**config.mk**
```make
export PLATFORM = ihp-sg13g2
export DESIGN_NAME = pipe_ctrl
export DESIGN_NICKNAME = d
export VERILOG_FILES = /design/src/rtl/pipe_pkg.sv /design/src/rtl/hazard_detect.sv /design/src/rtl/pipe_ctrl.sv
export SDC_FILE = /design/constraint.sdc
export NUM_CORES = 1
export LEC_CHECK = 0
export ABC_AREA = 0
export ABC_CLOCK_PERIOD_IN_PS = 2800
export BUFFER_PORTS_ARGS = -buffer_cell sg13g2_buf_2
export CAP_MARGIN = 20
export CORE_MARGIN = 22
export CORE_UTILIZATION = 42
export CTS_CLUSTER_SIZE = 7
export DETAILED_ROUTE_END_ITERATION = 16
export PLACE_DENSITY = 0.68
export SLEW_MARGIN = 25
export SYNTH_ARGS = -nofsm -noshare
export SYNTH_HDL_FRONTEND = slang
export SYNTH_SLANG_ARGS = --single-unit
export TNS_END_PERCENT = 10
```
**constraint.sdc**
```tcl
create_clock -name clk -period 2.8 [get_ports clk]
set_input_delay 0.14 -clock clk [delete_from_list [all_inputs] [get_ports clk]]
set_output_delay 0.14 -clock clk [all_outputs]
set_load 0.005 [all_outputs]
```
**src/rtl/pipe_pkg.sv**
```systemverilog
// pipe_pkg: shared types and constants for the 5-stage pipeline sequencer.
//   state_e      sequencer state (RUN = normal flow, MWAIT = memory wait stall)
//   REG_W        register-index width
//   STAGE_F..W   stage indices used to address keep/dirty vectors
package pipe_pkg;

    typedef enum logic {
        RUN   = 1'b0,
        MWAIT = 1'b1
    } state_e;

    localparam int unsigned REG_W = 3;

    localparam int unsigned STAGE_F = 0;
    localparam int unsigned STAGE_D = 1;
    localparam int unsigned STAGE_E = 2;
    localparam int unsigned STAGE_M = 3;
    localparam int unsigned STAGE_W = 4;

endpackage

```
**src/rtl/hazard_detect.sv**
```systemverilog
// hazard_detect: combinational load-use comparator.
//   rsrc1, rsrc2  source registers of the instruction in D
//   use1, use2    D instruction actually reads the matching source
//   load          E instruction is a load
//   rdst          destination register of the E instruction
//   lu            D needs the value the E load has not produced yet
module hazard_detect
    import pipe_pkg::*;
(
    input  logic [REG_W-1:0] rsrc1,
    input  logic [REG_W-1:0] rsrc2,
    input  logic             use1,
    input  logic             use2,
    input  logic             load,
    input  logic [REG_W-1:0] rdst,
    output logic             lu
);

    assign lu = load & ((use1 & (rsrc1 == rdst)) | (use2 & (rsrc2 == rdst)));

endmodule

```
**src/rtl/pipe_ctrl.sv**
```systemverilog
// pipe_ctrl: central sequencer for the F/D/E/M/W pipeline.
//   clk, rst                  clock (rising edge), asynchronous active-low reset
//   d_rsrc1/2, d_use1/2       operands of the D instruction
//   e_load, e_rdst            E instruction is a load, and its destination
//   jump                      taken branch resolved in E
//   m_mem                     M instruction accesses data memory
//   keepF..keepW              hold the corresponding pipeline register (combinational)
//   dirtyD..dirtyW            stage holds a bubble (registered)
//   stall_cnt                 saturating count of cycles with keepF = 1
// Priority: memory wait stall > branch flush > load-use bubble.
module pipe_ctrl
    import pipe_pkg::*;
#(
    parameter int unsigned MEM_WAIT = 1,
    parameter int unsigned CNT_W    = 16
) (
    input  logic             clk,
    input  logic             rst,
    input  logic [REG_W-1:0] d_rsrc1,
    input  logic [REG_W-1:0] d_rsrc2,
    input  logic             d_use1,
    input  logic             d_use2,
    input  logic             e_load,
    input  logic [REG_W-1:0] e_rdst,
    input  logic             jump,
    input  logic             m_mem,
    output logic             keepF,
    output logic             keepD,
    output logic             keepE,
    output logic             keepM,
    output logic             keepW,
    output logic             dirtyD,
    output logic             dirtyE,
    output logic             dirtyM,
    output logic             dirtyW,
    output logic [CNT_W-1:0] stall_cnt
);

    // The wait counter holds the stall cycles still owed after the entry cycle.
    localparam int unsigned WAIT_W = (MEM_WAIT > 1) ? $clog2(MEM_WAIT) : 1;

    state_e                       state_q, state_d;
    logic [WAIT_W-1:0]            wait_q, wait_d;
    logic                         done_q, done_d;
    logic [STAGE_W:STAGE_D]       dirty_q, dirty_d;
    logic [CNT_W-1:0]             stall_cnt_q, stall_cnt_d;
    logic [STAGE_W:STAGE_F]       keep;
    logic                         lu, lu_ok, jump_ok, mem_ok;

    hazard_detect u_hazard_detect (
        .rsrc1 (d_rsrc1),
        .rsrc2 (d_rsrc2),
        .use1  (d_use1),
        .use2  (d_use2),
        .load  (e_load),
        .rdst  (e_rdst),
        .lu    (lu)
    );

    always_comb begin
        // Inputs only count when they come from a real (non-bubble) instruction; done_q
        // stops an already-served M access from starting a second wait.
        lu_ok   = lu & ~dirty_q[STAGE_E] & ~dirty_q[STAGE_D];
        jump_ok = jump & ~dirty_q[STAGE_E];
        mem_ok  = m_mem & ~dirty_q[STAGE_M] & ~done_q & (MEM_WAIT > 0);

        state_d = state_q;
        wait_d  = wait_q;
        done_d  = done_q;
        keep    = '0;
        // Default: everything advances and a fresh instruction enters D.
        dirty_d = {dirty_q[STAGE_M], dirty_q[STAGE_E], dirty_q[STAGE_D], 1'b0};

        unique case (state_q)
            RUN: begin
                if (mem_ok) begin
                    keep    = '1;
                    dirty_d = dirty_q;
                    wait_d  = WAIT_W'(MEM_WAIT - 1);
                    if (MEM_WAIT > 1) begin
                        state_d = MWAIT;
                    end else begin
                        done_d = 1'b1;
                    end
                end else if (jump_ok) begin
                    // Kill D and E; the branch itself moves on into M.
                    dirty_d[STAGE_D] = 1'b1;
                    dirty_d[STAGE_E] = 1'b1;
                end else if (lu_ok) begin
                    keep[STAGE_F]    = 1'b1;
                    keep[STAGE_D]    = 1'b1;
                    dirty_d[STAGE_D] = dirty_q[STAGE_D];
                    dirty_d[STAGE_E] = 1'b1;
                end
            end
            MWAIT: begin
                keep    = '1;
                dirty_d = dirty_q;
                wait_d  = wait_q - 1'b1;
                if (wait_q == WAIT_W'(1)) begin
                    state_d = RUN;
                    done_d  = 1'b1;
                end
            end
            default: begin
                state_d = RUN;
            end
        endcase

        // A new instruction reaches M whenever M is not held.
        if (!keep[STAGE_M]) begin
            done_d = 1'b0;
        end

        stall_cnt_d = (keep[STAGE_F] && (stall_cnt_q != '1)) ? stall_cnt_q + 1'b1 : stall_cnt_q;
    end

    always_ff @(posedge clk or negedge rst) begin
        if (!rst) begin
            state_q     <= RUN;
            wait_q      <= '0;
            done_q      <= 1'b0;
            dirty_q     <= '1;
            stall_cnt_q <= '0;
        end else begin
            state_q     <= state_d;
            wait_q      <= wait_d;
            done_q      <= done_d;
            dirty_q     <= dirty_d;
            stall_cnt_q <= stall_cnt_d;
        end
    end

    assign keepF     = keep[STAGE_F];
    assign keepD     = keep[STAGE_D];
    assign keepE     = keep[STAGE_E];
    assign keepM     = keep[STAGE_M];
    assign keepW     = keep[STAGE_W];
    assign dirtyD    = dirty_q[STAGE_D];
    assign dirtyE    = dirty_q[STAGE_E];
    assign dirtyM    = dirty_q[STAGE_M];
    assign dirtyW    = dirty_q[STAGE_W];
    assign stall_cnt = stall_cnt_q;

endmodule

```
==> run summary, run 1 <==
status - completed
Synth Instances - 116
Hold Vio Cnt, Final - 0
share of the synthesized area in the top cell type - 53.1%
I/O Buffers - 40
Peak Freq - 748 MHz
Worst Setup Start Kind - register
routed vias/inst - 5.48
Routed WL - 3.99 mm
standard-cell rows - 18
Crit-path slowest cell - dfrbpq_1
final worst-path cycle share - 47.8%
Worst-Margin Slew - 0.297 ns
capture point of the worst reg-to-reg path - stall_cnt[4]
Vias - 888
Max IR drop VDD - 1.82 mV
clk sinks - 23
Die Ht - 115 um
Leakage - 0.154 uW
HP Class - input port to async pin
P per Cell Area - 348 nW/um^2
Mean Syn Cell Area - 18.3 um^2
Cell Area, Synth - 2120 um^2
Max-Cap Viols - 0
# Taps - 0
max-fanout violation count - 0
Clock Tree Buf Depth - 2
Core ar. - 4800 um^2
minimum clock period - 1.34 ns
placer congestion estimate - 0.508
Die Wd - 115 um
initial antenna violation count - 0
Critical Path Max Stage Delay - 0.24 ns
Pint - 681 uW
critical-path cell list - nand3_1 -> nor4_2 -> a22oi_1 -> buf_1 -> nand4_1 -> xnor2_1
Ant. Diodes - 0
register share of total power - 63.8%
clock latency on the worst-skew pair - 0.19 ns
GR Util All Layers - 4.43%
Synth area leader - dfrbpq_1
CTS Root Cell - buf_4
Post-CTS Hold Fix Bufs - 0
R2R Path Start - stall_cnt[0]
Fin Setup TNS - 0 ns
Layout Skew - 0.00323 ns
cts repair resizes - 0
Worst setup EP type - register
Comb pwr share - 21.1%
Seq/Total Area, Yosys - 53.1%
pin count of the biggest net entering global routing - 9
Post-Syn Nets - 132
Layout Nets - 179
Top Ports - 41
FILL cells - 281
RSZ-0062 raised after global routing - no
Yosys cell types - 24
post-CTS setup repair buffer count - 0
Setup violations, final - 0
Top FF cell, synth - dfrbpq_1
Reg2Reg Depth - 6
Starting DRT DRC Count - 29
share of cells above drive strength 1 - 29.6%
Slew HR - 88.1%
drt wl/cell - 24.7 um
first drt pass iteration count - 4
Initial Utilization - 44.2%
Pins Over Slew Limit - 0
crit path max fanout - 8
first-pass GRT wire length - 6.06 mm
Sw Share - 23.1%
Seq cells post-synth - 23
dpl hpwl - 3.30 mm
Worst-path clk slew - 0.04 ns
CTS tree - done
Clock H-tree levels - 2
Yosys warnings - 1
grt ovf - 0
reg-to-reg slack, setup - 1.46 ns
Final WS setup - 1.46 ns
DRT antenna net count - 0
drt drc - 0
dpl ws - 1.50 ns
vias in the first global route - 947
crit path DAT - 1.40 ns
Area Overhead vs Synth - 20.0%
Setup Crit Path Kind - register to register
CP Data Required Time - 2.86 ns
Synth area leaders - dfrbpq_1, xnor2_1, nand4_1
CTS Buf Count - 5
Die ar. - 13200 um^2
NetSw - 204 uW
clock power share - 15.1%
## metal layers
| layer | GRT usage, % | vias to the layer above | wire, um |
|---|---|---|---|
| Metal1 | - | 510 | - |
| Metal3 | 6.65 | 9 | 1540 |
| Metal2 | 11.7 | 369 | 2410 |
| Metal4 | 0.0377 | 0 | 48 |
| Metal5 | 0 | - | 0 |
## Yosys cell counts, types with 3 or more instances
master and count:
buf_1 3, xnor2_1 19, and2_1 4, inv_1 10, nand4_1 13, nand2_1 5, dfrbpq_1 23, and3_1 3
nand3_1 9, o21ai_1 7
## sequential cells by signal, summed over array words and instances (netlist names)
name,flops
state_q,1
stall_cnt,16
dirty_q,4
done_q,1
wait_q,1
## cells in the final DEF (no fill, tap or decap), types with 2 or more instances in the layout
master / count
buf_2: 40
dfrbpq_1: 23
xnor2_1: 19
nand4_1: 13
inv_1: 11
nand3_1: 9
o21ai_1: 7
buf_1: 6
nand2_1: 5
buf_4: 5
and2_1: 4
and3_1: 3
a21oi_1: 2
nor2_1: 2
a22oi_1: 2
a21o_1: 2
mux2_1: 2
## area by class of cell
class,instances,area [um^2],area share (%)
multi-input combinational,77,880,34.6
inverter,10,54.4,2.14
clock inverter,1,5.44,0.214
sequential,23,1130,44.3
clock buffer,5,72.6,2.85
timing repair buffer,46,406,16.0
## worst max path at each step
stage                       startpoint            to  slack [ns]  depth (start not counted)
after floorplan           stall_cnt[0]  stall_cnt[2]        1.72                          6
after global placement      dirty_q[2]  stall_cnt[2]        1.54                          6
after detailed placement  stall_cnt[0]  stall_cnt[5]        1.50                          6
after CTS                 stall_cnt[0]  stall_cnt[4]        1.48                          6
after global routing      stall_cnt[0]  stall_cnt[4]        1.32                          6
final                     stall_cnt[0]  stall_cnt[4]        1.46                          6
## metrics by stage
stage / hold slack [ns] / power [uW] / utilization (%) / std cells / instance area, um^2
after global placement: 0.258 / 758 / 51.4 / 156 / 2470
after CTS: 0.134 / 896 / 53.0 / 162 / 2550
after detailed placement: 0.266 / 763 / 51.4 / 156 / 2470
final: 0.136 / 886 / 53.0 / 162 / 2550
after global routing: 0.129 / 933 / 53.0 / 162 / 2550
after floorplan: 0.237 / 674 / - / 116 / 2120
## logic make-up (layout without fill, tap and decap cells)
group | count (synthesis) | in the layout | synth area share [%]
AND/OR/NAND/NOR | 43 | 43 | 20.7
multiplexers | 2 | 2 | 1.71
AO/OA/AOI/OAI | 13 | 13 | 6.07
flip-flops | 23 | 23 | 53.1
XOR/XNOR | 19 | 19 | 13.0
buffers and inverters | 16 | 62 | 5.39
## power groups by stage
stage	Sequential [uW]	Combinational (uW)	Clock (uW)
2_1_floorplan	564	110	0
3_3_place_gp	569	188	0
3_5_place_dp	571	192	0
4_1_cts	565	192	138
5_1_grt	571	213	149
6_report	565	187	134
## critical path: cells and delay by family (launching register included)
| kind | cells | cell delay (ns) |
|---|---|---|
| compound gates | 1 | 0.17 |
| buf+inv | 1 | 0.18 |
| simple gates | 3 | 0.51 |
| xor+xnor | 1 | 0.11 |
| flops | 1 | 0.24 |
No activity file was read; power rests on OpenSTA's default activity.
==> run 2: changes to the inputs <==
ABC_CLOCK_PERIOD_IN_PS = 1310   (was 2800)
clock period = 1.31 ns   (was 2.8 ns; I/O delays follow)
==> run 2 against run 1 <==
  * First-iteration DRC count grew 140%
  * Clock power rose by 120%
  * Sequential cell count unchanged
  * Core utilization up 1.1 points
  * Via count up 6.5%
  * Register-to-register slack lost 1.4 ns
  * Design area rose by 2.1%
==> run summary, run 2 (synthesis results as in run 1) <==
status - completed
crit path DAT - 1.30 ns
drt drc - 0
Routed WL - 4.30 mm
Setup Crit Path Kind - register to register
Layout Nets - 185
clk sinks - 23
routed vias/inst - 5.63
Area Overhead vs Synth - 22.6%
grt ovf - 0
fin area - 2600 um^2
Worst setup EP type - register
commonest non-fill, non-tap cell in the layout - buf_2
crit path max fanout - 5
reg-to-reg slack, setup - 0.08 ns
Metal4 routed WL - 65 um
Core ar. - 4800 um^2
placer congestion estimate - 0.508
Worst-path clk slew - 0.05 ns
dpl ws - 0.0720 ns
max-fanout violation count - 0
final worst-path cycle share - 94.0%
first drt pass iteration count - 4
Fin Setup TNS - 0 ns
# Taps - 0
Layout Skew - 0.00559 ns
Critical Path Source - stall_cnt[1]
hold slack final - 0.104 ns
R2R Path Start - stall_cnt[1]
Max-Cap Viols - 0
CP Data Required Time - 1.38 ns
Leakage - 0.152 uW
most frequent cells in the layout - buf_2, dfrbpq_1, xnor2_1
GR Util All Layers - 4.69%
minimum clock period - 1.23 ns
Area after DPL - 2480 um^2
RSZ-0062 raised after global routing - no
initial antenna violation count - 0
CTS tree - done
Die Ht - 115 um
Worst Setup Start Kind - register
standard-cell rows - 18
drt wl/cell - 25.6 um
I/O Buffers - 40
Peak Freq - 812 MHz
P per Cell Area - 744 nW/um^2
DRT antenna net count - 0
vias in the first global route - 969
Starting DRT DRC Count - 71
dpl hpwl - 3.50 mm
FILL cells - 263
Initial Utilization - 44.2%
Final WS setup - 0.0788 ns
first-pass GRT wire length - 6.33 mm
Slew HR - 90.0%
wl on Metal2 - 2.54 mm
Top Ports - 41
Clock Tree Buf Depth - 2
Vias - 946
Die Wd - 115 um
share of cells above drive strength 1 - 30.4%
CTS Root Cell - buf_4
Setup violations, final - 0
Hold Vio Cnt, Final - 0
Max IR drop VDD - 7.65 mV
register area - 1130 um^2
Ant. Diodes - 0
max FFs per register - 16
pin count of the biggest net entering global routing - 9
Multi-input gate area - 880 um^2
CTS Buf Count - 5
clock latency on the worst-skew pair - 0.19 ns
Worst-Margin Slew - 0.251 ns
HP Class - input port to async pin
Clock H-tree levels - 2
Die ar. - 13200 um^2
Metal3 WL - 1.70 mm
Pins Over Slew Limit - 0
run 2: cell types whose count changed in the layout (fill, tap and decap cells not counted), sizes merged:
cell and delta:
buf +6
run 2: final cells by class:
type | instances | share of cell area (%)
multi-input combinational | 77 | 33.8
clock inverter | 1 | 0.209
timing repair buffer | 52 | 17.7
inverter | 10 | 2.09
sequential | 23 | 43.3
clock buffer | 5 | 2.79
run 2: power by group:
part	switching [uW]	internal (uW)	total (uW)
Sequential	72.6	1130	1200
Clock	151	143	294
Combinational	238	201	439
Total	462	1470	1930
run 2: per-layer routing:
| layer | up-vias | global-route usage [%] | part of all wire (%) |
|---|---|---|---|
| Metal2 | 410 | 12.7 | 59 |
| Metal3 | 12 | 6.79 | 39 |
| Metal4 | 0 | 0.0754 | 1.5 |
| Metal5 | - | 0 | 0 |
| Metal1 | 524 | - | - |
run 2: final timing paths:
kind,end,depth (start not counted)
max,stall_cnt[14],6
min,stall_cnt[0],1
max reg2reg,stall_cnt[14],6
min reg2reg,state_q,1
max in group asynchronous,state_q,2
min in group clk,dirty_q[1],4
run 2: metrics by stage:
stage	utilization (%)	power (uW)	instances
final	54.2	1930	168
after global routing	54.2	2030	168
after CTS	53.4	1940	164
after detailed placement	51.7	1650	158
after global placement	51.7	1630	158
after floorplan	-	1440	116
run 2: repair_timing:
item,CTS,global route
gates resized for setup,0,0
hold buffers,0,0
setup buffers,0,4
endpoints found under the setup margin,0,9
run 2: worst max-delay path: stages (launching register included):
cell and delay, ns:
dfrbpq_1 0.23, nand3_1 0.18, buf_2 0.14, nor3_2 0.17
and2_1 0.14, o21ai_1 0.09, mux2_1 0.17
==> run 3: changes to the inputs <==
CTS_BUF_LIST = sg13g2_buf_8   (was not set)
==> run 3 against run 2 <==
  * Global-route usage rose by 0.097 points
  * Sequential share of layout area is 0.74 points lower
  * Clock skew decreased by 0.0030 ns
  * Fmax rose by 1.2%
  * Sequential cell count unchanged
  * Non-clock buffer count is the same
  * Sequential power barely moved
  * Routed wire length grew 0.49%
  * Clock power is 57% higher
  * Total power rose by 8.8%
  * Hold slack better by 0.050 ns
  * Critical endpoint unchanged
  * Highest routed layer unchanged
==> run summary, run 3 (synthesis results as in run 1) <==
status - completed
commonest non-fill, non-tap cell in the layout - buf_2
vias in the first global route - 970
Top Ports - 41
Metal3 WL - 1.70 mm
Worst Setup Start Kind - register
I/O Buffers - 40
Setup Crit Path Kind - register to register
Ant. Diodes - 0
Slew HR - 90.1%
CTS Root Cell - buf_8
drt wl/cell - 25.7 um
grt ovf - 0
FILL cells - 267
Hold Vio Cnt, Final - 0
Max IR drop VDD - 7.79 mV
Die Wd - 115 um
Worst setup EP type - register
initial antenna violation count - 0
Pins Over Slew Limit - 0
Clock H-tree levels - 2
DRT antenna net count - 0
cts repair resizes - 0
HP Class - input port to async pin
routed vias/inst - 5.63
pin count of the biggest net entering global routing - 9
Core ar. - 4800 um^2
final core occ - 55.1%
minimum clock period - 1.22 ns
# Taps - 0
CP Data Required Time - 1.33 ns
top sig layer - Metal4
Starting DRT DRC Count - 49
first-pass GRT wire length - 6.36 mm
drt drc - 0
CTS tree - done
first drt pass iteration count - 4
Vias - 946
Worst-path clk slew - 0.03 ns
clock latency on the worst-skew pair - 0.14 ns
clk sinks - 23
Fin Setup TNS - 0 ns
Area after DPL - 2480 um^2
Metal4 routed WL - 60 um
max-fanout violation count - 0
Worst-Margin Slew - 0.248 ns
RSZ-0062 raised after global routing - no
Initial Utilization - 44.2%
Area Overhead vs Synth - 24.7%
GR Util All Layers - 4.79%
Max-Cap Viols - 0
P per Cell Area - 796 nW/um^2
crit path max fanout - 5
final worst-path cycle share - 92.9%
Die Ht - 115 um
wl on Metal2 - 2.56 mm
fin area - 2650 um^2
max FFs per register - 16
share of cells above drive strength 1 - 30.4%
Routed WL - 4.32 mm
Clock Tree Buf Depth - 2
most frequent cells in the layout - buf_2, dfrbpq_1, xnor2_1
Setup violations, final - 0
crit path DAT - 1.24 ns
Die ar. - 13200 um^2
Leakage - 0.150 uW
Layout Skew - 0.00256 ns
Layout Nets - 185
critical-path cell list - nand3_1 -> buf_2 -> nor3_2 -> and2_1 -> o21ai_1 -> mux2_1
CTS Buf Count - 5
Crit-path slowest cell - dfrbpq_1
Critical Path Max Stage Delay - 0.23 ns
standard-cell rows - 18
placer congestion estimate - 0.508
dpl hpwl - 3.50 mm
Peak Freq - 822 MHz
-- run 3: report_power, final --
group	internal [uW]	switching (uW)
Combinational	201	237
Sequential	1130	72.7
Clock	284	178
Total	1620	488
-- run 3: final timing paths --
| path | start | to | slack [ns] | cells after the start |
|---|---|---|---|---|
| worst max register to register | stall_cnt[1] | stall_cnt[14] | 0.09 | 6 |
| worst min register to register | wait_q | state_q | 0.27 | 1 |
| max in group asynchronous | rst | state_q | 0.84 | 2 |
| min in group clk | jump | dirty_q[1] | 0.16 | 4 |
| worst min-delay path | rst | stall_cnt[0] | 0.15 | 1 |
| worst max-delay path | stall_cnt[1] | stall_cnt[14] | 0.09 | 6 |
-- run 3: area by class of cell --
class,count,area [um^2],area share [%]
multi-input combinational,77,880,33.3
inverter,10,54.4,2.06
clock buffer,5,118,4.46
clock inverter,1,5.44,0.206
sequential,23,1130,42.6
timing repair buffer,52,461,17.4
-- run 3: metrics by stage --
step                setup WS [ns]  cells  hold WS (ns)  power (uW)
floorplan                   0.226    116         0.163        1440
global placement            0.151    158         0.257        1630
detailed placement         0.0720    158         0.264        1650
CTS                        0.0716    164         0.155        2110
global route              0.00776    168         0.153        2200
finish                     0.0930    168         0.154        2110
-- run 3: per-layer routing --
metal,track usage (%),up-vias
Metal2,13.5,410
Metal1,-,523
Metal4,0.0754,0
Metal3,6.54,13
Metal5,0,-
-- run 3: critical path, delay by kind of cell (launching register included) --
| kind | cells | cell delay [ns] |
|---|---|---|
| flip-flops | 1 | 0.23 |
| multiplexers | 1 | 0.17 |
| AO/OA/AOI/OAI | 1 | 0.09 |
| AND/OR/NAND/NOR | 3 | 0.47 |
| buffers and inverters | 1 | 0.14 |
-- run 3: repair_timing --
item | CTS | global route
hold endpoints to repair | 0 | 0
hold buffers | 0 | 0
setup endpoints to repair | 0 | 8
setup buffers | 0 | 4
